File: config.mk
export PLATFORM = asap7
export DESIGN_NAME = rs_rx_flat
export DESIGN_NICKNAME = d
export VERILOG_FILES = /design/src/rtl/rs_pkg.sv /design/src/rtl/rs_rx_if.sv /design/src/rtl/rs_sync2.sv /design/src/rtl/rs_rx.sv /design/src/flat_wrapper.sv
export SDC_FILE = /design/constraint.sdc
export NUM_CORES = 1
export LEC_CHECK = 0
export ABC_AREA = 1
export BUFFER_PORTS_ARGS = -buffer_cell BUFx2_ASAP7_75t_R
export CAP_MARGIN = 15
export CORE_MARGIN = 1
export CORE_UTILIZATION = 50
export CORNER = BC
export CTS_BUF_LIST = BUFx2_ASAP7_75t_R
export DETAILED_ROUTE_END_ITERATION = 16
export PLACE_DENSITY = 0.76
export SLEW_MARGIN = 20
export SYNTH_ARGS = -nofsm -noshare
export SYNTH_HDL_FRONTEND = slang
export SYNTH_SLANG_ARGS = --single-unit
export TNS_END_PERCENT = 5
File: constraint.sdc
# times in ps, capacitances in fF
create_clock -name clk -period 572 [get_ports clk]
set_clock_uncertainty 10 [all_clocks]
set_input_delay 57.2 -clock clk [delete_from_list [all_inputs] [get_ports clk]]
set_output_delay 57.2 -clock clk [all_outputs]
set_load 0.5 [all_outputs]
File: src/rtl/rs_pkg.sv
// Shared definitions for the rs_* serial blocks: receiver/transmitter state
// encoding and the bit-rate divider derived from the system clock.
package rs_pkg;

    localparam int CLK_HZ  = 50_000_000;
    localparam int BAUD    = 115200;
    // Clock cycles per serial bit (rounded down; 434 for 50 MHz / 115200).
    localparam int DIVIDER = CLK_HZ / BAUD;

    typedef enum logic [2:0] {
        IDLE,
        START,
        DATA,
        STOP,
        BREAK
    } rs_state_t;

endpackage

File: src/rtl/rs_rx_if.sv
// Consumer-side bundle of the UART receiver: serial line in, byte buffer
// with level-valid / acknowledge handshake and status pulses out.
interface rs_rx_if;
    logic       rx;
    logic       rd_ack;
    logic [7:0] data;
    logic       dataready;
    logic       framing_err;
    logic       overrun;
    logic       busy;

    // Receiver side
    modport slave (
        input  rx,
        input  rd_ack,
        output data,
        output dataready,
        output framing_err,
        output overrun,
        output busy
    );

    // Line driver / consumer side
    modport master (
        output rx,
        output rd_ack,
        input  data,
        input  dataready,
        input  framing_err,
        input  overrun,
        input  busy
    );
endinterface

File: src/rtl/rs_sync2.sv
// Two-flop synchroniser for a single asynchronous input. The reset value is
// a parameter so an idle-high line does not look active while in reset.
module rs_sync2 #(
    parameter logic RST_VAL = 1'b0
) (
    input  logic clk,
    input  logic rst,
    input  logic d,
    output logic q
);
    logic meta_reg;
    logic sync_reg;

    // Shift the async input through two flops to resolve metastability.
    always_ff @(posedge clk or posedge rst) begin
        if (rst) begin
            meta_reg <= RST_VAL;
            sync_reg <= RST_VAL;
        end else begin
            meta_reg <= d;
            sync_reg <= meta_reg;
        end
    end

    assign q = sync_reg;
endmodule

File: src/rtl/rs_rx.sv
// 8N1 UART receiver. Validates the start bit at mid-bit, samples data bits
// LSB-first at mid-bit, checks the stop bit and hands good bytes to a
// one-entry buffer with a dataready / rd_ack handshake.
module rs_rx #(
    parameter int DIVIDER = rs_pkg::DIVIDER
) (
    input  logic     clk,
    input  logic     rst,
    rs_rx_if.slave   bus
);
    import rs_pkg::*;

    localparam int TW = $clog2(DIVIDER);
    // Start bit is re-checked half a bit after the edge; every later sample
    // is one full bit period after the previous one, so it lands mid-bit.
    localparam logic [TW-1:0] HALF_TICK = TW'(DIVIDER / 2 - 1);
    localparam logic [TW-1:0] FULL_TICK = TW'(DIVIDER - 1);

    logic            rxs;
    rs_state_t       state_reg;
    logic [TW-1:0]   tick_cnt_reg;
    logic [2:0]      bit_cnt_reg;
    logic [7:0]      shift_reg;
    logic [7:0]      data_reg;
    logic            dataready_reg;
    logic            framing_err_reg;
    logic            overrun_reg;
    logic            busy_reg;

    // Line is idle-high, so hold the synchronised copy high during reset.
    rs_sync2 #(.RST_VAL(1'b1)) u_sync (
        .clk (clk),
        .rst (rst),
        .d   (bus.rx),
        .q   (rxs)
    );

    // Frame FSM, bit timing counters, shift register and output buffer.
    always_ff @(posedge clk or posedge rst) begin
        if (rst) begin
            state_reg       <= IDLE;
            tick_cnt_reg    <= '0;
            bit_cnt_reg     <= '0;
            shift_reg       <= '0;
            data_reg        <= '0;
            dataready_reg   <= 1'b0;
            framing_err_reg <= 1'b0;
            overrun_reg     <= 1'b0;
            busy_reg        <= 1'b0;
        end else begin
            framing_err_reg <= 1'b0;
            overrun_reg     <= 1'b0;
            // Consumer takes the byte; a same-cycle load below overrides this.
            if (bus.rd_ack && dataready_reg) begin
                dataready_reg <= 1'b0;
            end
            case (state_reg)
                IDLE: begin
                    if (!rxs) begin
                        tick_cnt_reg <= '0;
                        state_reg    <= START;
                        busy_reg     <= 1'b1;
                    end
                end
                START: begin
                    if (tick_cnt_reg == HALF_TICK) begin
                        if (!rxs) begin
                            tick_cnt_reg <= '0;
                            bit_cnt_reg  <= '0;
                            state_reg    <= DATA;
                        end else begin
                            // Line went back high: glitch, not a start bit.
                            state_reg <= IDLE;
                            busy_reg  <= 1'b0;
                        end
                    end else begin
                        tick_cnt_reg <= tick_cnt_reg + TW'(1);
                    end
                end
                DATA: begin
                    if (tick_cnt_reg == FULL_TICK) begin
                        shift_reg    <= {rxs, shift_reg[7:1]};
                        tick_cnt_reg <= '0;
                        bit_cnt_reg  <= bit_cnt_reg + 3'd1;
                        if (bit_cnt_reg == 3'd7) begin
                            state_reg <= STOP;
                        end
                    end else begin
                        tick_cnt_reg <= tick_cnt_reg + TW'(1);
                    end
                end
                STOP: begin
                    if (tick_cnt_reg == FULL_TICK) begin
                        tick_cnt_reg <= '0;
                        if (rxs) begin
                            if (!dataready_reg || bus.rd_ack) begin
                                data_reg      <= shift_reg;
                                dataready_reg <= 1'b1;
                            end else begin
                                overrun_reg <= 1'b1;
                            end
                            // Leaving at mid-stop gives half a bit of slack
                            // for the next start edge.
                            state_reg <= IDLE;
                            busy_reg  <= 1'b0;
                        end else begin
                            framing_err_reg <= 1'b1;
                            state_reg       <= BREAK;
                        end
                    end else begin
                        tick_cnt_reg <= tick_cnt_reg + TW'(1);
                    end
                end
                BREAK: begin
                    // Held-low line must not be taken as repeated start bits.
                    if (rxs) begin
                        state_reg <= IDLE;
                        busy_reg  <= 1'b0;
                    end
                end
                default: begin
                    state_reg <= IDLE;
                    busy_reg  <= 1'b0;
                end
            endcase
        end
    end

    assign bus.data        = data_reg;
    assign bus.dataready   = dataready_reg;
    assign bus.framing_err = framing_err_reg;
    assign bus.overrun     = overrun_reg;
    assign bus.busy        = busy_reg;
endmodule
File: src/flat_wrapper.sv
// flat-port wrapper written by rule: the top's interface ports become plain ports
module rs_rx_flat import rs_pkg::*;
#(
    parameter int DIVIDER = rs_pkg::DIVIDER
)
  (clk, rst, bus_rx, bus_rd_ack, bus_data, bus_dataready, bus_framing_err, bus_overrun, bus_busy);
  rs_rx_if bus_i ();
  input  logic clk;
  input  logic rst;
  input wire logic [$bits(bus_i.rx)-1:0] bus_rx;
  input wire logic [$bits(bus_i.rd_ack)-1:0] bus_rd_ack;
  output wire logic [$bits(bus_i.data)-1:0] bus_data;
  output wire logic [$bits(bus_i.dataready)-1:0] bus_dataready;
  output wire logic [$bits(bus_i.framing_err)-1:0] bus_framing_err;
  output wire logic [$bits(bus_i.overrun)-1:0] bus_overrun;
  output wire logic [$bits(bus_i.busy)-1:0] bus_busy;
  assign bus_i.rx = bus_rx;
  assign bus_i.rd_ack = bus_rd_ack;
  assign bus_data = bus_i.data;
  assign bus_dataready = bus_i.dataready;
  assign bus_framing_err = bus_i.framing_err;
  assign bus_overrun = bus_i.overrun;
  assign bus_busy = bus_i.busy;
  rs_rx #(.DIVIDER(DIVIDER)) u_core (.clk(clk), .rst(rst), .bus(bus_i));
endmodule
======== Yosys cells after proc, flatten, opt, wreduce, memory -nomap -nowiden ========
Index checks and enable logic that the tools add are counted.
operators by class
  add/subtract/negate cells ............... 2
  mux-type cells .......................... 34
  bitwise gates (word level) .............. 1
  reductions and logical operators ........ 12
  equal/unequal tests ..................... 14
operators by type and width
  operator                                        count
  2-to-1 mux 3 bit                                10
  2-to-1 mux 9 bit                                3
  one-hot mux 9 bit (3 select lines)              1
  2-to-1 mux 1 bit                                16
  one-hot mux 3 bit (5 select lines)              1
  AND reduction 4 bit                             3
  adder 9 x 1 -> 9 bit (second input constant)    1
  == test 9 x 8 -> 1 bit (second input constant)  1
  == test 9 bit (second input constant)           1
  != test 2 x 1 -> 1 bit (second input constant)  4
  == test 3 x 2 -> 1 bit (second input constant)  2
  == test 3 bit (second input constant)           2
  != test 2 bit (second input constant)           3
  one-hot mux 3 bit (2 select lines)              1
  AND reduction 6 bit                             1
  one-hot mux 1 bit (5 select lines)              1
  adder 3 x 1 -> 3 bit (second input constant)    1
  == test 3 x 1 -> 1 bit (second input constant)  1
  zero test 3 bit                                 1
  nonzero test 3 bit                              1
  2-to-1 mux 2 bit                                1
  AND reduction 2 bit                             1
  nonzero test 2 bit                              1
  OR reduction 2 bit                              1
  4 further kinds                                 4
word-level totals
  register bits after elaboration ......... 37
  word-level logic and storage cells ...... 74

======== Depth between registers and ports, before layout ========
Gate-level depths: netlist of the first run.
  depth after elaboration ................. 6
  depth in mapped cells ................... 9
  depth with buffers taken out ............ 8

======== By module ========
A second synthesis of the first run with hierarchy kept.
second synthesis, totals
  cell total of the unflattened synthesis .. 243
  area total of the unflattened synthesis .. 33.796 um^2
modules (own cells, without submodules)
  module    instances  area each (um^2)  cells an instance
  rs_rx     1          32.776            237
  rs_sync2  1          1.021             6

======== Worst setup path before layout of the first run ========
No wires, ideal clock.
  path type ............................... reg2reg
  start ................................... reg u_core.tick_cnt_reg[0]
  end ..................................... reg u_core.data_reg[0] (netlist: u_core.bus.data[0])
  path slack .............................. 375.6 ps
  buffers on the path ..................... 1
  arrival time ............................ 171.5 ps
  stages on the path, launching flop included .. 9
  path through ............................ DFFASRHQNx1 > INVx1 > NAND2x1 > OR2x2 > NOR2x2 > NAND2x2 > BUFx6f > OR3x1 > NAND2x2
between the ends
  word-level cells in the longest chain between the ends .. 2
ends and longest elaborated chain
  what                           line          RTL
  from (decl)                    rs_rx.sv:21   logic [TW-1:0] tick_cnt_reg;
  from (signal assigned)         rs_rx.sv:77   tick_cnt_reg <= tick_cnt_reg + TW'(1);
  from (signal assigned)         rs_rx.sv:89   tick_cnt_reg <= tick_cnt_reg + TW'(1);
  from (signal assigned)         rs_rx.sv:111  tick_cnt_reg <= tick_cnt_reg + TW'(1);
  == test 9 bit                  rs_rx.sv:93   if (tick_cnt_reg == FULL_TICK) begin
  AND reduction 4 bit (no line)  -
  to (signal assigned)           rs_rx.sv:97   data_reg <= shift_reg;
  to (decl)                      rs_rx.sv:24   logic [7:0] data_reg;
Every way passes these cells.
A chain may end at the register's enable or synchronous reset.

======== Worst setup path after layout of the first run ========
  start ................................... reg u_core.state_reg[2]
  end ..................................... reg u_core.shift_reg[2]
between the ends
  word-level cells in the longest chain between the ends .. 2
ends and longest elaborated chain
  what                           line         RTL
  from (decl)                    rs_rx.sv:20  rs_state_t state_reg;
  from (signal assigned)         rs_rx.sv:41  state_reg <= IDLE;
  from (signal assigned)         rs_rx.sv:61  state_reg <= START;
  from (signal assigned)         rs_rx.sv:70  state_reg <= DATA;
  == test 3 x 2 -> 1 bit         rs_rx.sv:57  case (state_reg)
  AND reduction 2 bit (no line)  -
  to (signal assigned)           rs_rx.sv:82  shift_reg <= {rxs, shift_reg[7:1]};
  to (decl)                      rs_rx.sv:23  logic [7:0] shift_reg;
Every way passes these cells.

==> flow_metrics.env, run 1 <==
export IMPL_sequentialPowerShare_pct=51.6
export IMPL_slowest_stage="DFFASRHQNx1"
export IMPL_setup_viol=0
export IMPL_grt_pass1_wl_microns=995
export IMPL_drt_pass1_iter_count=3
export IMPL_drc=0
export IMPL_worst_slew_pin_slew_ps=104.5
export IMPL_synth_top_area_share_pct=38.82
export IMPL_clk_latency_ps=41
export IMPL_final_nets=319
export IMPL_synth_top_area_cell="DFFASRHQNx1"
export IMPL_rsz0062_at_grt="no"
export IMPL_wl_per_cell_microns=1.487
export IMPL_numCtsBuffers=5
export IMPL_slowest_delay_ps=88
export IMPL_synth_seq_area_share_pct=38.82
export IMPL_postCtsSetupBuffers=0
export IMPL_maxCapViolCount=0
export IMPL_required_ps=589
export IMPL_clkPwrFrac_pct=42.5
export IMPL_vias_per_cell=5.955
export IMPL_switching_share_pct=35.24
export IMPL_ys_types=36
export IMPL_initial_core_util_pct=51.24
export IMPL_die_h_microns=10.50
export IMPL_path_clk_slew_ps=30
export IMPL_dieArea_sq_um=110.3
export IMPL_ios=16
export IMPL_fin_area_sq_um=40.15
export IMPL_nFillCells=386
export IMPL_synth_seq_cells=37
export IMPL_cts_root_buf="BUFx2"
export IMPL_ctsHtreeMaxLevel=2
export IMPL_via_count=2251
export IMPL_cts_tree="done"
export IMPL_coreArea_sq_um=70.51
export IMPL_ys_top_cells_by_area="DFFASRHQNx1 (39%), NOR2x1 (6.8%), NAND2x1 (6.1%)"
export IMPL_finish_utilization_pct=56.95
export IMPL_power_density_nw_per_um2=3097
export IMPL_setup_tns_ps=0
export IMPL_dp_slack_ps=338.6
export IMPL_area_growth_synth_to_final_pct=11.14
export IMPL_antennaDiodeCount=0
export IMPL_path_cells="NAND2x2 -> NOR2x2 -> NAND2x2 -> INVx4 -> NOR2x1 -> AO21x2"
export IMPL_synthCells=266
export IMPL_synth_area_sq_um=36.13
export IMPL_postCtsHoldBufs=0
export IMPL_antenna_left=0
export IMPL_timing_final_crit_period_ps=239.8
export IMPL_hold_path_class="in2reg"
export IMPL_worst_setup_path_type="reg2reg"
export IMPL_synth_area_per_cell_sq_um=0.1358
export IMPL_finalHoldViolCount=0
export IMPL_cts_sinks=37
export IMPL_row_count=31
export IMPL_ctsResizeCount=0
export IMPL_fin_crit_sh_pct=41.93
export IMPL_gp_congestion=0.5256
export IMPL_largest_register_ffs=9
export IMPL_port_buffers=15
export IMPL_path_max_fanout=10
export IMPL_worst_path_most_repeated_cell="NAND2x2"
export IMPL_comb_power_share_pct=5.9
export IMPL_maxSlewViolCount=0
export IMPL_clockBufferDepth=2
export IMPL_p_switching_mw=0.04383
export IMPL_p_int_mw=0.08051
export IMPL_dp_hpwl_microns=442.1
export IMPL_grt_max_degree=38
export IMPL_vdd_ir_drop_max_mv=1.051
export IMPL_slew_headroom_pct=67.33
export IMPL_fin_ws_ps=332.2
export IMPL_placed_area_sq_um=39.54
export IMPL_max_freq_mhz=4170
export IMPL_track_usage_pct=6.886
export IMPL_worstSetupEndpointType="register"
export IMPL_die_width_microns=10.50
export IMPL_drt_wl_total_microns=562
export IMPL_p_leak_nw=22.33
export IMPL_drt_iter0_markers=24
export IMPL_critPathLaunchType="register"
export IMPL_yosysWarnings=1
export IMPL_gr_total_overflow=0
export IMPL_crit_arrival_ps=257
export IMPL_grt_pass1_vias=2111
export IMPL_status="completed"
export IMPL_drive_gt1_share_pct=25.63
power groups by stage:
stage	Combinational [mW]	Sequential, mW	Clock [mW]
3_3_place_gp	0.00730	0.0663	0
2_1_floorplan	0.00657	0.0660	0
4_1_cts	0.00733	0.0642	0.0535
5_1_grt	0.00802	0.0642	0.0558
3_5_place_dp	0.00733	0.0663	0
6_report	0.00739	0.0642	0.0528
worst max-delay path, delay by kind of cell (launching register included):
family	cells	cell delay, ps
buf+inv	1	15
compound gates	1	13
flops	1	88
simple gates	4	96
path summary, 6_finish.rpt:
check,from,slack [ps],end,depth (start not counted)
setup / recovery,u_core.state_reg[2],332,u_core.shift_reg[2],6
hold / removal,bus_rx,4,u_core.u_sync.meta_reg,1
setup reg to reg,u_core.state_reg[2],332,u_core.shift_reg[2],6
hold reg to reg,u_core.u_sync.meta_reg,22,u_core.u_sync.q,1
max in group asynchronous,rst,473,u_core.u_sync.meta_reg,3
min in group asynchronous,rst,25,u_core.state_reg[1],3
metal layers:
| layer | GRT usage (%) | routed length [microns] |
|---|---|---|
| M7 | 0 | 0 |
| M6 | 0 | 0 |
| M5 | 1.836 | 13 |
| M4 | 1.690 | 35 |
| M3 | 13.89 | 278 |
| M2 | 16.10 | 234 |
cell type report:
cell class,instances,area (sq um),share of cell area (%)
inverters,48,2.347,5.846
multi-input cells,170,18.56,46.22
tie cells,37,1.618,4.031
well taps,62,1.808,4.503
clock buffers,5,0.3645,0.9078
flip-flops and latches,37,14.03,34.93
repair buffers,16,1.181,2.941
clock inverters,3,0.2479,0.6173
layout by cell type, fill, tap and decap left out, types with 2 or more instances in the layout:
cell,n
OAI21x1,18
OR3x1,8
NAND2x1,25
NOR2x2,8
OA21x2,4
XOR2x2,3
NAND2x2,15
AND3x1,4
INVx3,2
AO21x1,16
AO22x1,2
BUFx2,20
NAND3x1,4
NOR3x1,4
INVx1,39
AND2x2,8
AO21x2,5
NOR2x1,28
TIEHIx1,37
INVx2,7
DFFASRHQNx1,37
AOI21x1,9
logic make-up after synthesis:
family | after synthesis | share of synthesized area [%]
DFF | 37 | 38.82
AOI/OAI and AO/OA | 57 | 17.23
and+or+nand+nor | 110 | 32.81
other | 1 | 0.1211
buffers and inverters | 58 | 9.685
xor gates and xnor gates | 3 | 1.332
cell usage after synthesis (all sizes together):
cell,n
OR3,9
OAI21,18
NAND2,40
TIEHI,1
DFFASRHQN,37
NOR3,4
INV,48
AOI22,1
NOR2,36
AO22,2
OR4,1
AND2,9
BUF,10
AO21,21
AO31,1
NAND3,5
AND3,4
AOI21,9
XOR2,3
AO32,1
OR2,1
AND4,1
OA21,4
metrics by stage:
step	power (mW)	instances	hold slack, ps
floorplan	0.07257	302	20.83
global placement	0.07361	370	21.17
detailed placement	0.07364	370	21.17
CTS	0.1250	378	2.777
global route	0.1281	378	0.9759
finish	0.1244	378	3.517
Power figures use the tool's default switching activity.
==> run 2: changes to the inputs <==
Clock period 572 ps to 250 ps, I/O delays scaled along.
==> run 2 against run 1 <==
  * The run now ends with hold timing unresolved
  * First-iteration DRC count up 75%
  * Final area up 2.1%
  * Total power up 130%
  * Wire length up 3.0%
  * Critical path type unchanged
==> flow_metrics.env, run 2 (synthesized netlist as in run 1, its figures left out) <==
export IMPL_grt_busiest_layer="M2"
export IMPL_path_buf_inv=1
export IMPL_path_depth=7
export IMPL_cts_tree="done"
export IMPL_grt_max_degree=19
export IMPL_drt_iter0_markers=42
export IMPL_clockBufferDepth=2
export IMPL_finalHoldViolCount=2
export IMPL_worst_setup_path_type="reg2reg"
export IMPL_timing_final_crit_period_ps=226.3
export IMPL_nFillCells=390
export IMPL_die_width_microns=10.50
export IMPL_cts_sinks=37
export IMPL_maxCapViolCount=0
export IMPL_rr_worst_depth=7
export IMPL_die_h_microns=10.50
export IMPL_path_clk_slew_ps=30
export IMPL_max_freq_mhz=4419
export IMPL_ios=16
export IMPL_rsz0062_at_grt="no"
export IMPL_port_buffers=15
export IMPL_vdd_ir_drop_max_mv=2.001
export IMPL_antennaDiodeCount=0
export IMPL_slowest_stage="DFFASRHQNx1"
export IMPL_track_usage_pct=6.908
export IMPL_vias_per_cell=5.918
export IMPL_final_nets=329
export IMPL_drt_wl_total_microns=579
export IMPL_cts_root_buf="BUFx2"
export IMPL_grt_pass1_vias=2158
export IMPL_coreArea_sq_um=70.51
export IMPL_critPathLaunchType="register"
export IMPL_status="finished with violations"
export IMPL_ctsHtreeMaxLevel=2
export IMPL_drc=0
export IMPL_area_growth_synth_to_final_pct=13.48
export IMPL_layout_commonest_cell="INVx1"
export IMPL_clk_latency_ps=40
export IMPL_path_max_fanout=11
export IMPL_fin_crit_sh_pct=90.53
export IMPL_path_cells="AND2x4 -> NAND3x2 -> NOR2x2 -> NAND2x2 -> INVx2 -> AO21x1 -> NAND2x2"
export IMPL_crit_family="simple AND/OR/NAND/NOR gates"
export IMPL_numCtsBuffers=5
export IMPL_largest_register_ffs=9
export IMPL_initial_core_util_pct=51.24
export IMPL_grt_pass1_wl_microns=977
export IMPL_crit_arrival_ps=244
export IMPL_maxSlewViolCount=0
export IMPL_grtUsagem2_pct=16.71
export IMPL_dieArea_sq_um=110.3
export IMPL_slowest_delay_ps=70
export IMPL_grt_use_m3_pct=13.61
export IMPL_hold_ws_ps=-0.7893
export IMPL_setup_tns_ps=0
export IMPL_setup_viol=0
export IMPL_drive_gt1_share_pct=27.91
export IMPL_via_count=2296
export IMPL_worst_path_most_repeated_cell="NAND2x2"
export IMPL_antenna_left=0
export IMPL_wl_per_cell_microns=1.492
export IMPL_required_ps=268
export IMPL_violations="hold timing"
export IMPL_layout_common_cells="INVx1 (39), DFFASRHQNx1 (37), TIEHIx1 (37)"
export IMPL_postCtsSetupBuffers=0
export IMPL_p_leak_nw=23.25
export IMPL_grt_use_m4_pct=1.616
export IMPL_worstSetupEndpointType="register"
export IMPL_row_count=31
export IMPL_dp_hpwl_microns=453
export IMPL_gr_total_overflow=0
export IMPL_gp_congestion=0.5450
export IMPL_drt_pass1_iter_count=3
export IMPL_power_density_nw_per_um2=7017
export IMPL_worst_slew_pin_slew_ps=124.7
export IMPL_slew_headroom_pct=61.04
export IMPL_hold_path_class="in2async"
[run 2: cell types whose count changed in the layout (fill, tap and decap cells not counted)]
cell	previous run	this run
BUFx3	1	8
INVx3	2	1
BUFx2	20	23
INVx4	1	2
[run 2: power breakdown]
group	leakage [nW]	switching (mW)	internal [mW]
clock	0.413	0.0854	0.0358
combinational	18.7	0.0153	0.00514
sequential	4.09	0.000256	0.146
[run 2: layout make-up]
type	instances	area [sq um]	area share (%)
Clock buffer	5	0.3645	0.8890
Clock inverter	3	0.2624	0.6401
Inverter	48	2.347	5.725
Multi-Input combinational cell	170	18.56	45.27
Sequential cell	37	14.03	34.21
Tap cell	62	1.808	4.410
Tie cell	37	1.618	3.947
Timing Repair Buffer	26	2.012	4.908
[run 2: final timing paths]
kind | to | slack (ps) | startpoint
max | u_core.bus.data[5] | 24 | u_core.tick_cnt_reg[6]
min | u_core.bus.data[7] | -0.8 | rst
max reg2reg | u_core.bus.data[5] | 24 | u_core.tick_cnt_reg[6]
min reg2reg | u_core.u_sync.q | 22 | u_core.u_sync.meta_reg
max in group asynchronous | u_core.bus.data[4] | 170 | rst
min in group clk | u_core.u_sync.meta_reg | 8 | bus_rx
[run 2: worst register-to-register path, stage by stage (launching register included)]
cell and delay [ps]:
DFFASRHQNx1 70, AND2x4 27, NAND3x2 13, NOR2x2 18, NAND2x2 24, INVx2 19
AO21x1 25, NAND2x2 8
[run 2: per-layer routing]
layer	vias to the layer above	wire length [microns]
M7	-	0
M6	0	0
M5	0	10
M4	13	42
M3	84	286
M2	1292	240
M1	907	-
[run 2: what timing repair did]
action	CTS	global route
endpoints found under the setup margin	0	0
gates resized for setup	0	0
endpoints found under the hold margin	1	0
hold buffers	3	0
[run 2: per-stage QoR]
step	utilization [%]	setup WS, ps	total power, mW	area (sq um)	instances
after floorplan	-	53.56	0.1660	37.70	302
after global placement	56.95	29.68	0.1701	40.15	377
after detailed placement	56.95	29.06	0.1703	40.15	377
after global routing	58.15	15.99	0.2988	41.00	388
after CTS	58.15	23.63	0.2895	41.00	388
final	58.15	23.68	0.2877	41.00	388
==> run 3: changes to the inputs <==
Settings changed: CORE_UTILIZATION 50 to 24, PLACE_DENSITY 0.76 to 0.47.
==> run 3 against run 2 <==
  * The run now ends clean
  * Worst setup slack better by 3.4 ps
  * Die area grew 85%
  * Critical path depth unchanged
  * Highest routed layer unchanged
  * Sequential power barely moved
  * First-iteration DRC count down 36%
  * Final area is 1.7% higher
  * Sequential cell count unchanged
  * Clock-buffer cell count unchanged
  * Fmax rose by 1.5%
==> flow_metrics.env, run 3 (synthesized netlist as in run 1, its figures left out) <==
export IMPL_crit_family="simple AND/OR/NAND/NOR gates"
export IMPL_initial_core_util_pct=24.37
export IMPL_grt_busiest_layer="M2"
export IMPL_slowest_stage="DFFASRHQNx1"
export IMPL_via_count=2218
export IMPL_row_count=45
export IMPL_critPathLaunchType="register"
export IMPL_drive_gt1_share_pct=27.69
export IMPL_port_buffers=15
export IMPL_reg2reg_from="u_core.tick_cnt_reg[6]"
export IMPL_gr_total_overflow=0
export IMPL_p_leak_nw=23.13
export IMPL_drt_pass1_iter_count=4
export IMPL_path_max_fanout=11
export IMPL_dp_hpwl_microns=488.8
export IMPL_startpoint="u_core.tick_cnt_reg[6]"
export IMPL_antenna_left=0
export IMPL_worstSetupEndpointType="register"
export IMPL_vias_per_cell=5.345
export IMPL_r2r_setup_slack_ps=27
export IMPL_worst_slew_pin_slew_ps=137.1
export IMPL_drt_wl_total_microns=623
export IMPL_finalHoldViolCount=0
export IMPL_cts_tree="done"
export IMPL_rsz0062_at_grt="no"
export IMPL_drc=0
export IMPL_r2r_end="u_core.bus.data[3]"
export IMPL_worst_setup_path_type="reg2reg"
export IMPL_layout_common_cells="INVx1 (39), DFFASRHQNx1 (37), TIEHIx1 (37)"
export IMPL_wl_per_cell_microns=1.501
export IMPL_path_clk_slew_ps=30
export IMPL_clockBufferDepth=2
export IMPL_worst_path_most_repeated_cell="NAND2x2"
export IMPL_antennaDiodeCount=0
export IMPL_setup_tns_ps=0
export IMPL_max_freq_mhz=4485
export IMPL_power_density_nw_per_um2=6811
export IMPL_path_buf_inv=1
export IMPL_dp_slack_ps=30.74
export IMPL_setup_viol=0
export IMPL_die_h_microns=14.27
export IMPL_largest_register_ffs=9
export IMPL_grtUsagem2_pct=9.142
export IMPL_cts_root_buf="BUFx2"
export IMPL_status="completed"
export IMPL_path_cells="AND2x4 -> NAND3x2 -> NOR2x2 -> NAND2x2 -> INVx2 -> AO21x1 -> NAND2x2"
export IMPL_coreArea_sq_um=148.3
export IMPL_slew_headroom_pct=57.17
export IMPL_area_growth_synth_to_final_pct=15.38
export IMPL_track_usage_pct=4.069
export IMPL_maxSlewViolCount=0
export IMPL_grt_use_m4_pct=1.434
export IMPL_dieArea_sq_um=203.6
export IMPL_final_nets=328
export IMPL_vdd_ir_drop_max_mv=1.977
export IMPL_hold_path_class="in2async"
export IMPL_crit_arrival_ps=240
export IMPL_nFillCells=694
export IMPL_cts_sinks=37
export IMPL_slowest_delay_ps=69
export IMPL_maxCapViolCount=0
export IMPL_postCtsSetupBuffers=0
export IMPL_grt_max_degree=20
export IMPL_grt_pass1_wl_microns=1067
export IMPL_ctsHtreeMaxLevel=2
export IMPL_ios=16
export IMPL_drt_iter0_markers=27
export IMPL_required_ps=268
export IMPL_fin_ws_ps=27.05
export IMPL_layout_commonest_cell="INVx1"
export IMPL_die_width_microns=14.27
export IMPL_clk_latency_ps=41
export IMPL_gp_congestion=0.5414
export IMPL_rr_worst_depth=7
export IMPL_grt_pass1_vias=2189
export IMPL_fin_crit_sh_pct=89.18
export IMPL_numCtsBuffers=5
export IMPL_timing_final_crit_period_ps=222.9
export IMPL_grt_use_m3_pct=8.098
run 3: worst max-delay path by stage:
stage	endpoint	cells after the start
global route	u_core.bus.data[5]	8
finish	u_core.bus.data[3]	7
global placement	u_core.bus.data[6]	7
detailed placement	u_core.bus.data[5]	7
floorplan	u_core.bus.data[0]	8
CTS	u_core.bus.data[3]	7
run 3: report_power, final:
group          total [mW]  switching (mW)  internal (mW)
Clock               0.118          0.0844         0.0334
Sequential          0.146        0.000260          0.146
Combinational      0.0200          0.0153        0.00473
run 3: layout make-up:
cell class,count,area (sq um),share of cell area [%]
multi-input cells,170,18.56,44.53
flip-flops and latches,37,14.03,33.65
well taps,90,2.624,6.296
inverters,48,2.347,5.631
repair buffers,25,1.925,4.617
tie cells,37,1.618,3.882
clock buffers,5,0.3645,0.8744
clock inverters,3,0.2187,0.5247
run 3: what timing repair did:
item                                   CTS  global route
resized for setup                        0             0
endpoints found under the hold margin    1             0
setup endpoints to repair                0             0
hold buffers                             3             0
run 3: layer usage:
metal  routed length, microns  share of wire (%)
M7                          0                  0
M6                          0                  0
M4                         27                4.3
M5                         10                1.6
M2                        275                 44
M3                        309                 50
run 3: metrics by stage:
| step | power, mW | instance area, sq um | instances | util [%] | hold slack, ps |
|---|---|---|---|---|---|
| after global routing | 0.2958 | 41.68 | 415 | 28.11 | 1.876 |
| final | 0.2839 | 41.68 | 415 | 28.11 | 3.196 |
| after floorplan | 0.1660 | 37.70 | 302 | - | 5.028 |
| after global placement | 0.1699 | 40.88 | 404 | 27.57 | 16.14 |
| after detailed placement | 0.1699 | 40.88 | 404 | 27.57 | 16.13 |
| after CTS | 0.2883 | 41.68 | 415 | 28.11 | 2.451 |
